File: config.mk
export PLATFORM = ihp-sg13g2
export DESIGN_NAME = winewhite_bnn1_bnnrom_esx
export DESIGN_NICKNAME = d
export VERILOG_FILES = /design/src/rtl/winewhite_bnn1_bnnrom_esx.sv
export SDC_FILE = /design/constraint.sdc
export NUM_CORES = 1
export LEC_CHECK = 0
export BUFFER_PORTS_ARGS = -buffer_cell sg13g2_buf_4
export CAP_MARGIN = 20
export CORE_MARGIN = 25
export CORE_UTILIZATION = 45
export CTS_CLUSTER_SIZE = 6
export DETAILED_ROUTE_END_ITERATION = 12
export PLACE_DENSITY = 0.71
export SYNTH_ARGS = -nofsm -noshare
export SYNTH_HDL_FRONTEND = slang
export SYNTH_SLANG_ARGS = --single-unit
File: constraint.sdc
create_clock -name clk -period 4 [get_ports clk]
set_input_delay 0.2 -clock clk [delete_from_list [all_inputs] [get_ports clk]]
set_output_delay 0.2 -clock clk [all_outputs]
set_load 0.03 [all_outputs]
File: src/rtl/winewhite_bnn1_bnnrom_esx.sv
// Sequential BNN classifier: one hidden neuron per cycle, then one class score per cycle,
// argmax latched into prediction once per reset. Weights come from parameter ROMs.
//
// state | meaning
// HID   | evaluate hidden neuron cnt against W1 row cnt
// CLS   | score class cnt against W2 row cnt, track running argmax
// DONE  | prediction held until the next reset
module winewhite_bnn1_bnnrom_esx #(
  parameter int FEAT_CNT   = 11,
  parameter int FEAT_BITS  = 4,
  parameter int HIDDEN_CNT = 40,
  parameter int CLASS_CNT  = 7,
  parameter int IN_W       = FEAT_CNT * FEAT_BITS,
  parameter int THRESH     = (IN_W + 1) / 2,
  parameter logic [HIDDEN_CNT*IN_W-1:0]      W1_ROM = '0,
  parameter logic [CLASS_CNT*HIDDEN_CNT-1:0] W2_ROM = '0
) (
  input  logic                         clk,
  input  logic                         rst,
  input  logic [IN_W-1:0]              features,
  output logic [$clog2(CLASS_CNT)-1:0] prediction
);

  localparam int CNT_MAX  = (HIDDEN_CNT > CLASS_CNT) ? HIDDEN_CNT : CLASS_CNT;
  localparam int CNT_W    = $clog2(CNT_MAX);
  localparam int MATCH_W  = $clog2(IN_W + 1);
  localparam int SUM_BITS = $clog2(HIDDEN_CNT + 1);
  localparam int IDX_W    = $clog2(CLASS_CNT);
  localparam logic [CNT_W-1:0] HID_LAST = CNT_W'(HIDDEN_CNT - 1);
  localparam logic [CNT_W-1:0] CLS_LAST = CNT_W'(CLASS_CNT - 1);

  typedef enum logic [1:0] {HID, CLS, DONE} state_t;

  state_t                state, state_nxt;
  logic [CNT_W-1:0]      cnt, cnt_nxt;
  logic [HIDDEN_CNT-1:0] hidden, hidden_nxt;
  logic [SUM_BITS-1:0]   best_score, best_score_nxt;
  logic [IDX_W-1:0]      best_idx, best_idx_nxt, prediction_nxt;

  logic [IN_W-1:0]       w1_row, xnor1;
  logic [HIDDEN_CNT-1:0] w2_row, xnor2;
  logic [MATCH_W-1:0]    match;
  logic [SUM_BITS-1:0]   score;
  logic                  fire;
  logic                  take;
  logic [IDX_W-1:0]      cand_idx;

  // Row reads are guarded so the counter range of the other phase never indexes past a ROM.
  always_comb begin
    w1_row = '0;
    if (int'(cnt) < HIDDEN_CNT) w1_row = W1_ROM[int'(cnt)*IN_W +: IN_W];
    xnor1 = ~(features ^ w1_row);
    match = '0;
    for (int i = 0; i < IN_W; i++) match = match + MATCH_W'(xnor1[i]);
    fire = (int'(match) >= THRESH);
  end

  always_comb begin
    w2_row = '0;
    if (int'(cnt) < CLASS_CNT) w2_row = W2_ROM[int'(cnt)*HIDDEN_CNT +: HIDDEN_CNT];
    xnor2 = ~(hidden ^ w2_row);
    score = '0;
    for (int i = 0; i < HIDDEN_CNT; i++) score = score + SUM_BITS'(xnor2[i]);
    take     = (cnt == '0) || (score > best_score);
    cand_idx = take ? IDX_W'(cnt) : best_idx;
  end

  always_comb begin
    state_nxt      = state;
    cnt_nxt        = cnt;
    hidden_nxt     = hidden;
    best_score_nxt = best_score;
    best_idx_nxt   = best_idx;
    prediction_nxt = prediction;
    case (state)
      HID: begin
        for (int j = 0; j < HIDDEN_CNT; j++)
          if (int'(cnt) == j) hidden_nxt[j] = fire;
        if (cnt == HID_LAST) begin
          cnt_nxt   = '0;
          state_nxt = CLS;
        end else begin
          cnt_nxt = cnt + 1'b1;
        end
      end
      CLS: begin
        if (take) begin
          best_score_nxt = score;
          best_idx_nxt   = IDX_W'(cnt);
        end
        if (cnt == CLS_LAST) begin
          prediction_nxt = cand_idx;
          state_nxt      = DONE;
        end else begin
          cnt_nxt = cnt + 1'b1;
        end
      end
      DONE:    state_nxt = DONE;
      default: state_nxt = DONE;
    endcase
  end

  always_ff @(posedge clk or negedge rst) begin
    if (!rst) begin
      state      <= HID;
      cnt        <= '0;
      hidden     <= '0;
      best_score <= '0;
      best_idx   <= '0;
      prediction <= '0;
    end else begin
      state      <= state_nxt;
      cnt        <= cnt_nxt;
      hidden     <= hidden_nxt;
      best_score <= best_score_nxt;
      best_idx   <= best_idx_nxt;
      prediction <= prediction_nxt;
    end
  end

endmodule

==> impl_metrics.env, run 1 <==
export IMPL_grt_ovfl_total=0
export IMPL_clk_latency_ps=280
export IMPL_core_area_mm2=0.0255
export IMPL_final_antenna_net_count=0
export IMPL_drv_fanout=1
export IMPL_crit_chain="xnor2_1 -> xnor2_1 -> mux2_1 -> nand4_1 -> or3_1 -> a21o_1 -> and3_1 -> o21ai_1 -> nand3_1 -> a21oi_1 -> xnor2_1 -> xor2_1 -> mux2_1 -> nand4_1 -> o21ai_1 -> a221oi_1 -> a21oi_2 -> buf_8 -> mux2_1"
export IMPL_crit_family="compound AO/OA/AOI/OAI gates"
export IMPL_max_slew_margin_pct=66.7
export IMPL_yosysTopAreaCell="dfrbpq_1"
export IMPL_fin_nets=981
export IMPL_setup_viol=0
export IMPL_synth_area_mm2=0.0117
export IMPL_cts_max_path_buffers=2
export IMPL_path_clk_slew_ps=30
export IMPL_finalHoldViolCount=0
export IMPL_wl_metal2_um=10600
export IMPL_wl_per_cell_um=21.7
export IMPL_grt_pass1_wl_um=33600
export IMPL_viasPerCell=6.27
export IMPL_yosys_warnings=1
export IMPL_place_gp_congestion=0.543
export IMPL_fmax_mhz=271
export IMPL_syn_nets=932
export IMPL_route_metal4_wl_um=578
export IMPL_antennaDiodeCount=0
export IMPL_cts_tree="done"
export IMPL_portBuffers=48
export IMPL_std_cell_rows=42
export IMPL_fin_crit_ps=3700
export IMPL_multi_input_area_mm2=0.00803
export IMPL_highest_layer="Metal4"
export IMPL_die_h_um=211
export IMPL_slowest_delay_ps=260
export IMPL_seq_area_frac_synth_pct=25.1
export IMPL_antenna_found_initial=0
export IMPL_cts_sinks=60
export IMPL_r2r_start="hidden[29]$_DFFE_PN0P_"
export IMPL_violations="fanout limit"
export IMPL_syn_inst=886
export IMPL_io_pins=49
export IMPL_grt_start_max_net_pins=17
export IMPL_numCtsBuffers=17
export IMPL_start_util_pct=45.9
export IMPL_hpwlAfterDp_um=16600
export IMPL_final_util_pct=50.7
export IMPL_startpoint="hidden[29]$_DFFE_PN0P_"
export IMPL_maxCapViolCount=0
export IMPL_cts_root_buf="buf_8"
export IMPL_status="complete, but fails checks"
export IMPL_yosys_top_cells_area="dfrbpq_1, xnor2_1, mux2_1, nand2_1, o21ai_1"
export IMPL_track_usage_pct=6.10
export IMPL_path_class="reg2reg"
export IMPL_first_pass_iters=6
export IMPL_path_buf_inv=1
export IMPL_die_x_um=211
export IMPL_rsz0062_at_grt="false"
export IMPL_crit_arrival_ps=3860
export IMPL_drive_above_1_share_pct=8.11
export IMPL_setup_tns_ps=0
export IMPL_routed_wl_um=20400
export IMPL_setup_worst_path_end_class="register"
export IMPL_seqCellArea_mm2=0.00294
export IMPL_period_share_pct=92.4
export IMPL_post_route_drc_count=0
export IMPL_fillerInstances=1497
export IMPL_htreeDepth=4
export IMPL_min_path_type="in2async"
export IMPL_syn_area_per_cell_um2=13.2
export IMPL_vias=5879
export IMPL_ys_types=35
export IMPL_worstPathRequired_ps=4170
export IMPL_drt_iter0_drc=355
export IMPL_tightest_slew_ps=834
export IMPL_cts_resized_gates=0
export IMPL_grt_pass1_vias=5777
export IMPL_wl_metal3_um=9160
export IMPL_cp_slowest_cell="dfrbpq_1"
export IMPL_taps=0
export IMPL_yosys_area_top_type_share_pct=25.1
export IMPL_worstSetupStartpointType="register"
export IMPL_maxSlewViolCount=0
export IMPL_clock_skew_final_ps=3.24
export IMPL_cp_max_fo=7
export IMPL_area_growth_pct=10.4
export IMPL_yosys_register_bits=60
export IMPL_dieArea_mm2=0.0447
registers in the layout, indices dropped and copies added (netlist names):
register,count
best_idx,3
best_score,6
cnt,6
hidden,40
prediction,3
state,2
layer usage:
layer,up-vias,GRT usage [%]
Metal5,-,0
Metal4,0,0
Metal3,109,10.1
Metal2,2591,14.7
Metal1,3179,-
worst register-to-register path, stage delays in order, from the launching register on:
cell and delay, ps:
dfrbpq_1 260, xnor2_1 140, xnor2_1 200, mux2_1 150, nand4_1 200, or3_1 210, a21o_1 160, and3_1 120
o21ai_1 260, nand3_1 170, a21oi_1 220, xnor2_1 190, xor2_1 220, mux2_1 150, nand4_1 220, o21ai_1 200
a221oi_1 140, a21oi_2 120, buf_8 110, mux2_1 150
area by class of cell:
| type | instances | area share, % |
|---|---|---|
| Inverter | 26 | 1.09 |
| Sequential cell | 60 | 22.7 |
| Clock buffer | 17 | 5.79 |
| Multi-Input combinational cell | 737 | 62.1 |
| Clock inverter | 4 | 0.168 |
| Timing Repair Buffer | 93 | 8.17 |
final timing paths:
kind                                              to  slack [ps]  depth (start not counted)
setup / recovery             best_idx[1]$_DFFE_PN0P_         300                         19
hold / removal             best_score[3]$_DFFE_PN0P_         120                          1
setup reg to reg             best_idx[1]$_DFFE_PN0P_         300                         19
hold reg to reg            prediction[2]$_DFFE_PN0P_         300                          2
max in group asynchronous     hidden[19]$_DFFE_PN0P_        2880                          5
min in group clk           prediction[2]$_DFFE_PN0P_         300                          2
kinds of logic (layout without fill, tap and decap cells):
family | count (synthesis) | count (layout) | share of synthesized area (%)
simple gates | 351 | 351 | 25.8
compound gates | 189 | 189 | 16.4
xor+xnor | 136 | 136 | 16.8
buf+inv | 89 | 140 | 6.44
mux | 61 | 61 | 9.46
flops | 60 | 60 | 25.1
per-stage QoR:
stage	hold WS (ps)	instance area, um2	setup slack [ps]	cells
CTS	104	12800	47.8	925
global route	97.1	12900	2.21	937
detailed placement	291	12100	60.8	904
floorplan	266	11700	451	886
finish	116	12900	304	937
global placement	286	12100	181	904
synth_stat cells:
cell type,n
nand2_1,96
a21o_2,2
xnor2_1,106
or2_1,22
o21ai_1,76
xor2_1,30
nand3b_1,2
nor4_1,9
buf_1,39
and4_1,3
inv_1,26
nand2_2,1
nand4_1,22
or2_2,1
or4_1,2
a221oi_1,12
dfrbpq_1,60
nand3_1,38
nor3_1,17
or3_1,4
a22oi_1,9
nand2b_1,17
a21oi_1,60
mux2_2,1
and3_1,8
and2_1,18
nor2b_1,10
nor4_2,2
buf_2,5
a21o_1,29
nor2_1,79
mux2_1,60
buf_4,18
buf_8,1
a21oi_2,1
layout by cell type, fill, tap and decap left out, types with 4 or more instances in the layout:
cell type,n
a21o_1,29
a21oi_1,60
a221oi_1,12
a22oi_1,9
and2_1,18
and3_1,8
buf_1,42
buf_16,16
buf_4,48
dfrbpq_1,60
inv_1,30
mux2_1,60
nand2_1,96
nand2b_1,17
nand3_1,38
nand4_1,22
nor2_1,79
nor2b_1,10
nor3_1,17
nor4_1,9
o21ai_1,76
or2_1,22
or3_1,4
xnor2_1,106
xor2_1,30
what timing repair did:
| action | in CTS | in global routing |
|---|---|---|
| setup buffers | 0 | 12 |
| setup endpoints to repair | 0 | 9 |
| hold buffers | 0 | 0 |
Power of run 1 is not shown: default switching activity piles up to over one toggle a cycle in this logic, so the estimate is an artifact.
==> inputs of run 2 (changes only) <==
Settings changed: CORE_MARGIN 25 to unset.
==> impl_metrics.env, run 2 (synthesized netlist as in run 1, its figures left out) <==
export IMPL_pre_cts_slack_ps=166
export IMPL_place_gp_congestion=0.561
export IMPL_htreeDepth=4
export IMPL_area_growth_pct=10.2
export IMPL_vias=5856
export IMPL_path_class="reg2reg"
export IMPL_mostFrequentLayoutCell="xnor2_1"
export IMPL_first_pass_iters=4
export IMPL_setup_tns_ps=0
export IMPL_rsz0062_at_grt="false"
export IMPL_cts_sinks=60
export IMPL_post_route_drc_count=0
export IMPL_antennaDiodeCount=0
export IMPL_setup_worst_path_end_class="register"
export IMPL_worst_slack_ps=262
export IMPL_std_cell_rows=42
export IMPL_postPlaceCellArea_mm2=0.0120
export IMPL_cts_tree="done"
export IMPL_grt_pass1_vias=5757
export IMPL_cts_root_buf="buf_8"
export IMPL_wl_per_cell_um=22.3
export IMPL_setup_viol=0
export IMPL_die_h_um=196
export IMPL_largest_reg_flops=40
export IMPL_status="complete, but fails checks"
export IMPL_clock_skew_final_ps=9.48
export IMPL_core_area_mm2=0.0255
export IMPL_cp_max_fo=7
export IMPL_taps=0
export IMPL_startpoint="hidden[11]$_DFFE_PN0P_"
export IMPL_antenna_found_initial=0
export IMPL_top_regs="hidden (40), best_score (6), cnt (6)"
export IMPL_crit_chain="xnor2_1 -> xnor2_1 -> xnor2_1 -> xnor2_1 -> mux2_2 -> a21o_2 -> xnor2_1 -> or4_1 -> and3_1 -> nor4_2 -> xor2_1 -> mux2_1 -> nand4_1 -> o21ai_1 -> a221oi_1 -> a21oi_2 -> buf_8 -> mux2_1"
export IMPL_drt_iter0_drc=341
export IMPL_portBuffers=48
export IMPL_top_register="hidden"
export IMPL_min_path_type="in2async"
export IMPL_grt_pass1_wl_um=33700
export IMPL_path_clk_slew_ps=30
export IMPL_cp_slowest_cell="xnor2_1"
export IMPL_drv_fanout=1
export IMPL_crit_family="XOR/XNOR gates"
export IMPL_crit_top_cell="xnor2_1"
export IMPL_cts_max_path_buffers=2
export IMPL_start_util_pct=45.9
export IMPL_track_usage_pct=7.26
export IMPL_design_area_mm2=0.0129
export IMPL_die_x_um=196
export IMPL_io_pins=49
export IMPL_path_buf_inv=1
export IMPL_viasPerCell=6.26
export IMPL_period_share_pct=93.4
export IMPL_crit_arrival_ps=3910
export IMPL_violations="fanout limit"
export IMPL_hpwlAfterDp_um=16500
export IMPL_maxSlewViolCount=0
export IMPL_routed_wl_um=20900
export IMPL_slowest_delay_ps=290
export IMPL_clk_latency_ps=290
export IMPL_fmax_mhz=268
export IMPL_worstPathRequired_ps=4170
export IMPL_drive_above_1_share_pct=8.34
export IMPL_maxCapViolCount=0
export IMPL_whs_ps=100
export IMPL_tightest_slew_ps=716
export IMPL_worstSetupStartpointType="register"
export IMPL_dieArea_mm2=0.0386
export IMPL_grt_ovfl_total=0
export IMPL_fin_nets=979
export IMPL_numCtsBuffers=17
export IMPL_grt_start_max_net_pins=17
export IMPL_finalHoldViolCount=0
export IMPL_max_slew_margin_pct=71.5
export IMPL_fin_crit_ps=3740
export IMPL_final_antenna_net_count=0
export IMPL_final_cell_mix="xnor2_1, nand2_1, nor2_1, o21ai_1"
export IMPL_r2r_start="hidden[11]$_DFFE_PN0P_"
run 2: worst reg2reg max path: stages (launching register included):
cell	delay [ps]
dfrbpq_1	210
xnor2_1	110
xnor2_1	260
xnor2_1	290
xnor2_1	290
mux2_2	230
a21o_2	160
xnor2_1	150
or4_1	240
and3_1	100
nor4_2	220
xor2_1	240
mux2_1	150
nand4_1	200
o21ai_1	220
a221oi_1	160
a21oi_2	130
buf_8	110
mux2_1	160
run 2: worst paths after layout:
kind | endpoint | slack [ps] | cells past startpoint
worst max-delay path | best_score[3]$_DFFE_PN0P_ | 260 | 18
worst min-delay path | best_score[0]$_DFFE_PN0P_ | 100 | 1
worst max register to register | best_score[3]$_DFFE_PN0P_ | 260 | 18
worst min register to register | prediction[2]$_DFFE_PN0P_ | 300 | 2
max in group asynchronous | cnt[5]$_DFFE_PN0P_ | 2930 | 5
min in group clk | prediction[2]$_DFFE_PN0P_ | 300 | 2
run 2: what timing repair did:
item,CTS,global route
setup endpoints to repair,0,7
resized for setup,0,1
setup buffers,0,12
hold buffers,0,0
run 2: per-layer routing:
layer   vias to the layer above  global-route usage (%)  wire, um
Metal5                        -                       0         0
Metal4                        0                       0       391
Metal3                       95                    11.7      9080
Metal2                     2581                    18.1     11400
Metal1                     3180                       -         -
run 2: cell type report:
cell class	instances	area, um2
fill	1494	12600
multi-input combinational	737	8030
sequential	60	2940
timing repair buffer	91	1030
clock buffer	17	749
inverter	26	142
clock inverter	4	21.8
run 2: through the flow:
step	util, %	std cells
6_report	50.6	935
5_1_grt	50.6	935
4_1_cts	50.2	923
3_5_place_dp	47.1	902
3_3_place_gp	47.1	902
2_1_floorplan	-	886
Power of run 2 is left out for the same reason.
==> inputs of run 3 (changes only) <==
Settings changed: BUFFER_PORTS_ARGS -buffer_cell sg13g2_buf_4 to unset, CORE_UTILIZATION 45 to 55, DONT_BUFFER_PORTS set to 1, PLACE_DENSITY 0.71 to 0.8.
==> impl_metrics.env, run 3 (synthesized netlist as in run 1, its figures left out) <==
export IMPL_status="complete, but fails checks"
export IMPL_violations="fanout limit"
export IMPL_worstPathRequired_ps=4170
export IMPL_place_gp_congestion=0.512
export IMPL_antenna_found_initial=0
export IMPL_grt_busiest_layer="Metal2"
export IMPL_crit_arrival_ps=3890
export IMPL_path_clk_slew_ps=30
export IMPL_min_path_type="in2async"
export IMPL_setup_viol=0
export IMPL_reg2reg_slack_ps=280
export IMPL_maxCapViolCount=0
export IMPL_final_cell_mix="xnor2_1, nand2_1, nor2_1, o21ai_1"
export IMPL_path_class="reg2reg"
export IMPL_die_x_um=181
export IMPL_use_metal2_pct=21.0
export IMPL_max_slew_margin_pct=64.3
export IMPL_grt_ovfl_total=0
export IMPL_portBuffers=0
export IMPL_setup_tns_ps=0
export IMPL_grt_start_max_net_pins=61
export IMPL_drt_iter0_drc=289
export IMPL_rr_endpoint="best_idx[1]$_DFFE_PN0P_"
export IMPL_viasPerCell=6.57
export IMPL_drive_above_1_share_pct=3.08
export IMPL_grt_pass1_wl_um=33200
export IMPL_cts_root_buf="buf_8"
export IMPL_first_pass_iters=4
export IMPL_cts_tree="done"
export IMPL_taps=0
export IMPL_top_register="hidden"
export IMPL_final_antenna_net_count=0
export IMPL_io_pins=49
export IMPL_r2r_start="hidden[17]$_DFFE_PN0P_"
export IMPL_post_route_drc_count=0
export IMPL_startpoint="hidden[17]$_DFFE_PN0P_"
export IMPL_cts_max_path_buffers=2
export IMPL_tightest_slew_ps=894
export IMPL_rsz0062_at_grt="false"
export IMPL_std_cell_rows=38
export IMPL_cts_sinks=60
export IMPL_largest_reg_flops=40
export IMPL_antennaDiodeCount=0
export IMPL_dieArea_mm2=0.0328
export IMPL_top_regs="hidden (40), best_score (6), cnt (6)"
export IMPL_drv_fanout=1
export IMPL_core_area_mm2=0.0209
export IMPL_start_util_pct=56.1
export IMPL_finalHoldViolCount=0
export IMPL_worstRegToRegCells=19
export IMPL_htreeDepth=4
export IMPL_wl_per_cell_um=22.6
export IMPL_whs_ps=9.58
export IMPL_fin_crit_ps=3720
export IMPL_area_growth_pct=3.65
export IMPL_grt_metal4_usage_pct=0.123
export IMPL_die_h_um=181
export IMPL_cp_max_fo=7
export IMPL_fmax_mhz=269
export IMPL_mostFrequentLayoutCell="xnor2_1"
export IMPL_track_usage_pct=8.21
export IMPL_grt_pass1_vias=5666
export IMPL_clock_skew_final_ps=7.87
export IMPL_routed_wl_um=19900
export IMPL_fillerInstances=1101
export IMPL_numCtsBuffers=17
export IMPL_period_share_pct=92.9
export IMPL_hpwlAfterDp_um=15100
export IMPL_clk_latency_ps=290
export IMPL_maxSlewViolCount=0
export IMPL_fin_nets=922
export IMPL_worstSetupStartpointType="register"
export IMPL_setup_worst_path_end_class="register"
export IMPL_use_metal3_pct=12.7
export IMPL_hold_buffers=0
export IMPL_vias=5766
## run 3: cell types whose count changed in the layout (fill, tap and decap cells not counted)
cell / delta
buf_4: -47
buf_1: -6
buf_2: -4
## run 3: worst max path at each step
| stage | slack [ps] | end |
|---|---|---|
| after floorplan | 450 | best_score[1]$_DFFE_PN0P_ |
| after global placement | 280 | best_idx[2]$_DFFE_PN0P_ |
| after detailed placement | 190 | best_idx[1]$_DFFE_PN0P_ |
| after CTS | 110 | best_idx[1]$_DFFE_PN0P_ |
| after global routing | 2 | best_idx[1]$_DFFE_PN0P_ |
| final | 280 | best_idx[1]$_DFFE_PN0P_ |
## run 3: layout make-up
cell class / instances / area [um2] / area share [%]
Multi-Input combinational cell: 737 / 8030 / 66.1
Sequential cell: 60 / 2940 / 24.2
Clock buffer: 17 / 749 / 6.17
Timing Repair Buffer: 34 / 270 / 2.22
Inverter: 26 / 142 / 1.16
Clock inverter: 4 / 21.8 / 0.179
## run 3: per-stage QoR
stage | setup slack, ps | instance area, um2 | util (%) | std cells
after detailed placement | 189 | 11300 | 54.0 | 846
final | 282 | 12200 | 58.2 | 878
after global placement | 276 | 11300 | 54.0 | 846
after global routing | 2.13 | 12200 | 58.2 | 878
after floorplan | 451 | 11700 | - | 886
after CTS | 108 | 12000 | 57.7 | 867
## run 3: timing repair
action                     CTS  global route
gates resized for setup      0             0
setup buffers                0            11
setup endpoints to repair    0             9
## run 3: metal layers
metal / share of wire [%] / wire (um)
Metal3: 43 / 8620
Metal2: 54 / 10700
Metal4: 2.7 / 535
Metal5: 0.0050 / 1
## run 3: worst max-delay path, stage by stage (launching register included)
cell and delay [ps]:
dfrbpq_1 250, xnor2_1 140, xnor2_1 180, xor2_1 250
a21oi_1 160, or3_1 200, a21o_1 160, and3_1 120
o21ai_1 260, nand3_1 160, a21oi_1 230, xnor2_1 190
xor2_1 210, mux2_1 150, nand4_1 180, o21ai_1 210
a221oi_1 140, a21oi_2 130, buf_8 110, mux2_1 160
Power of run 3 is left out for the same reason.
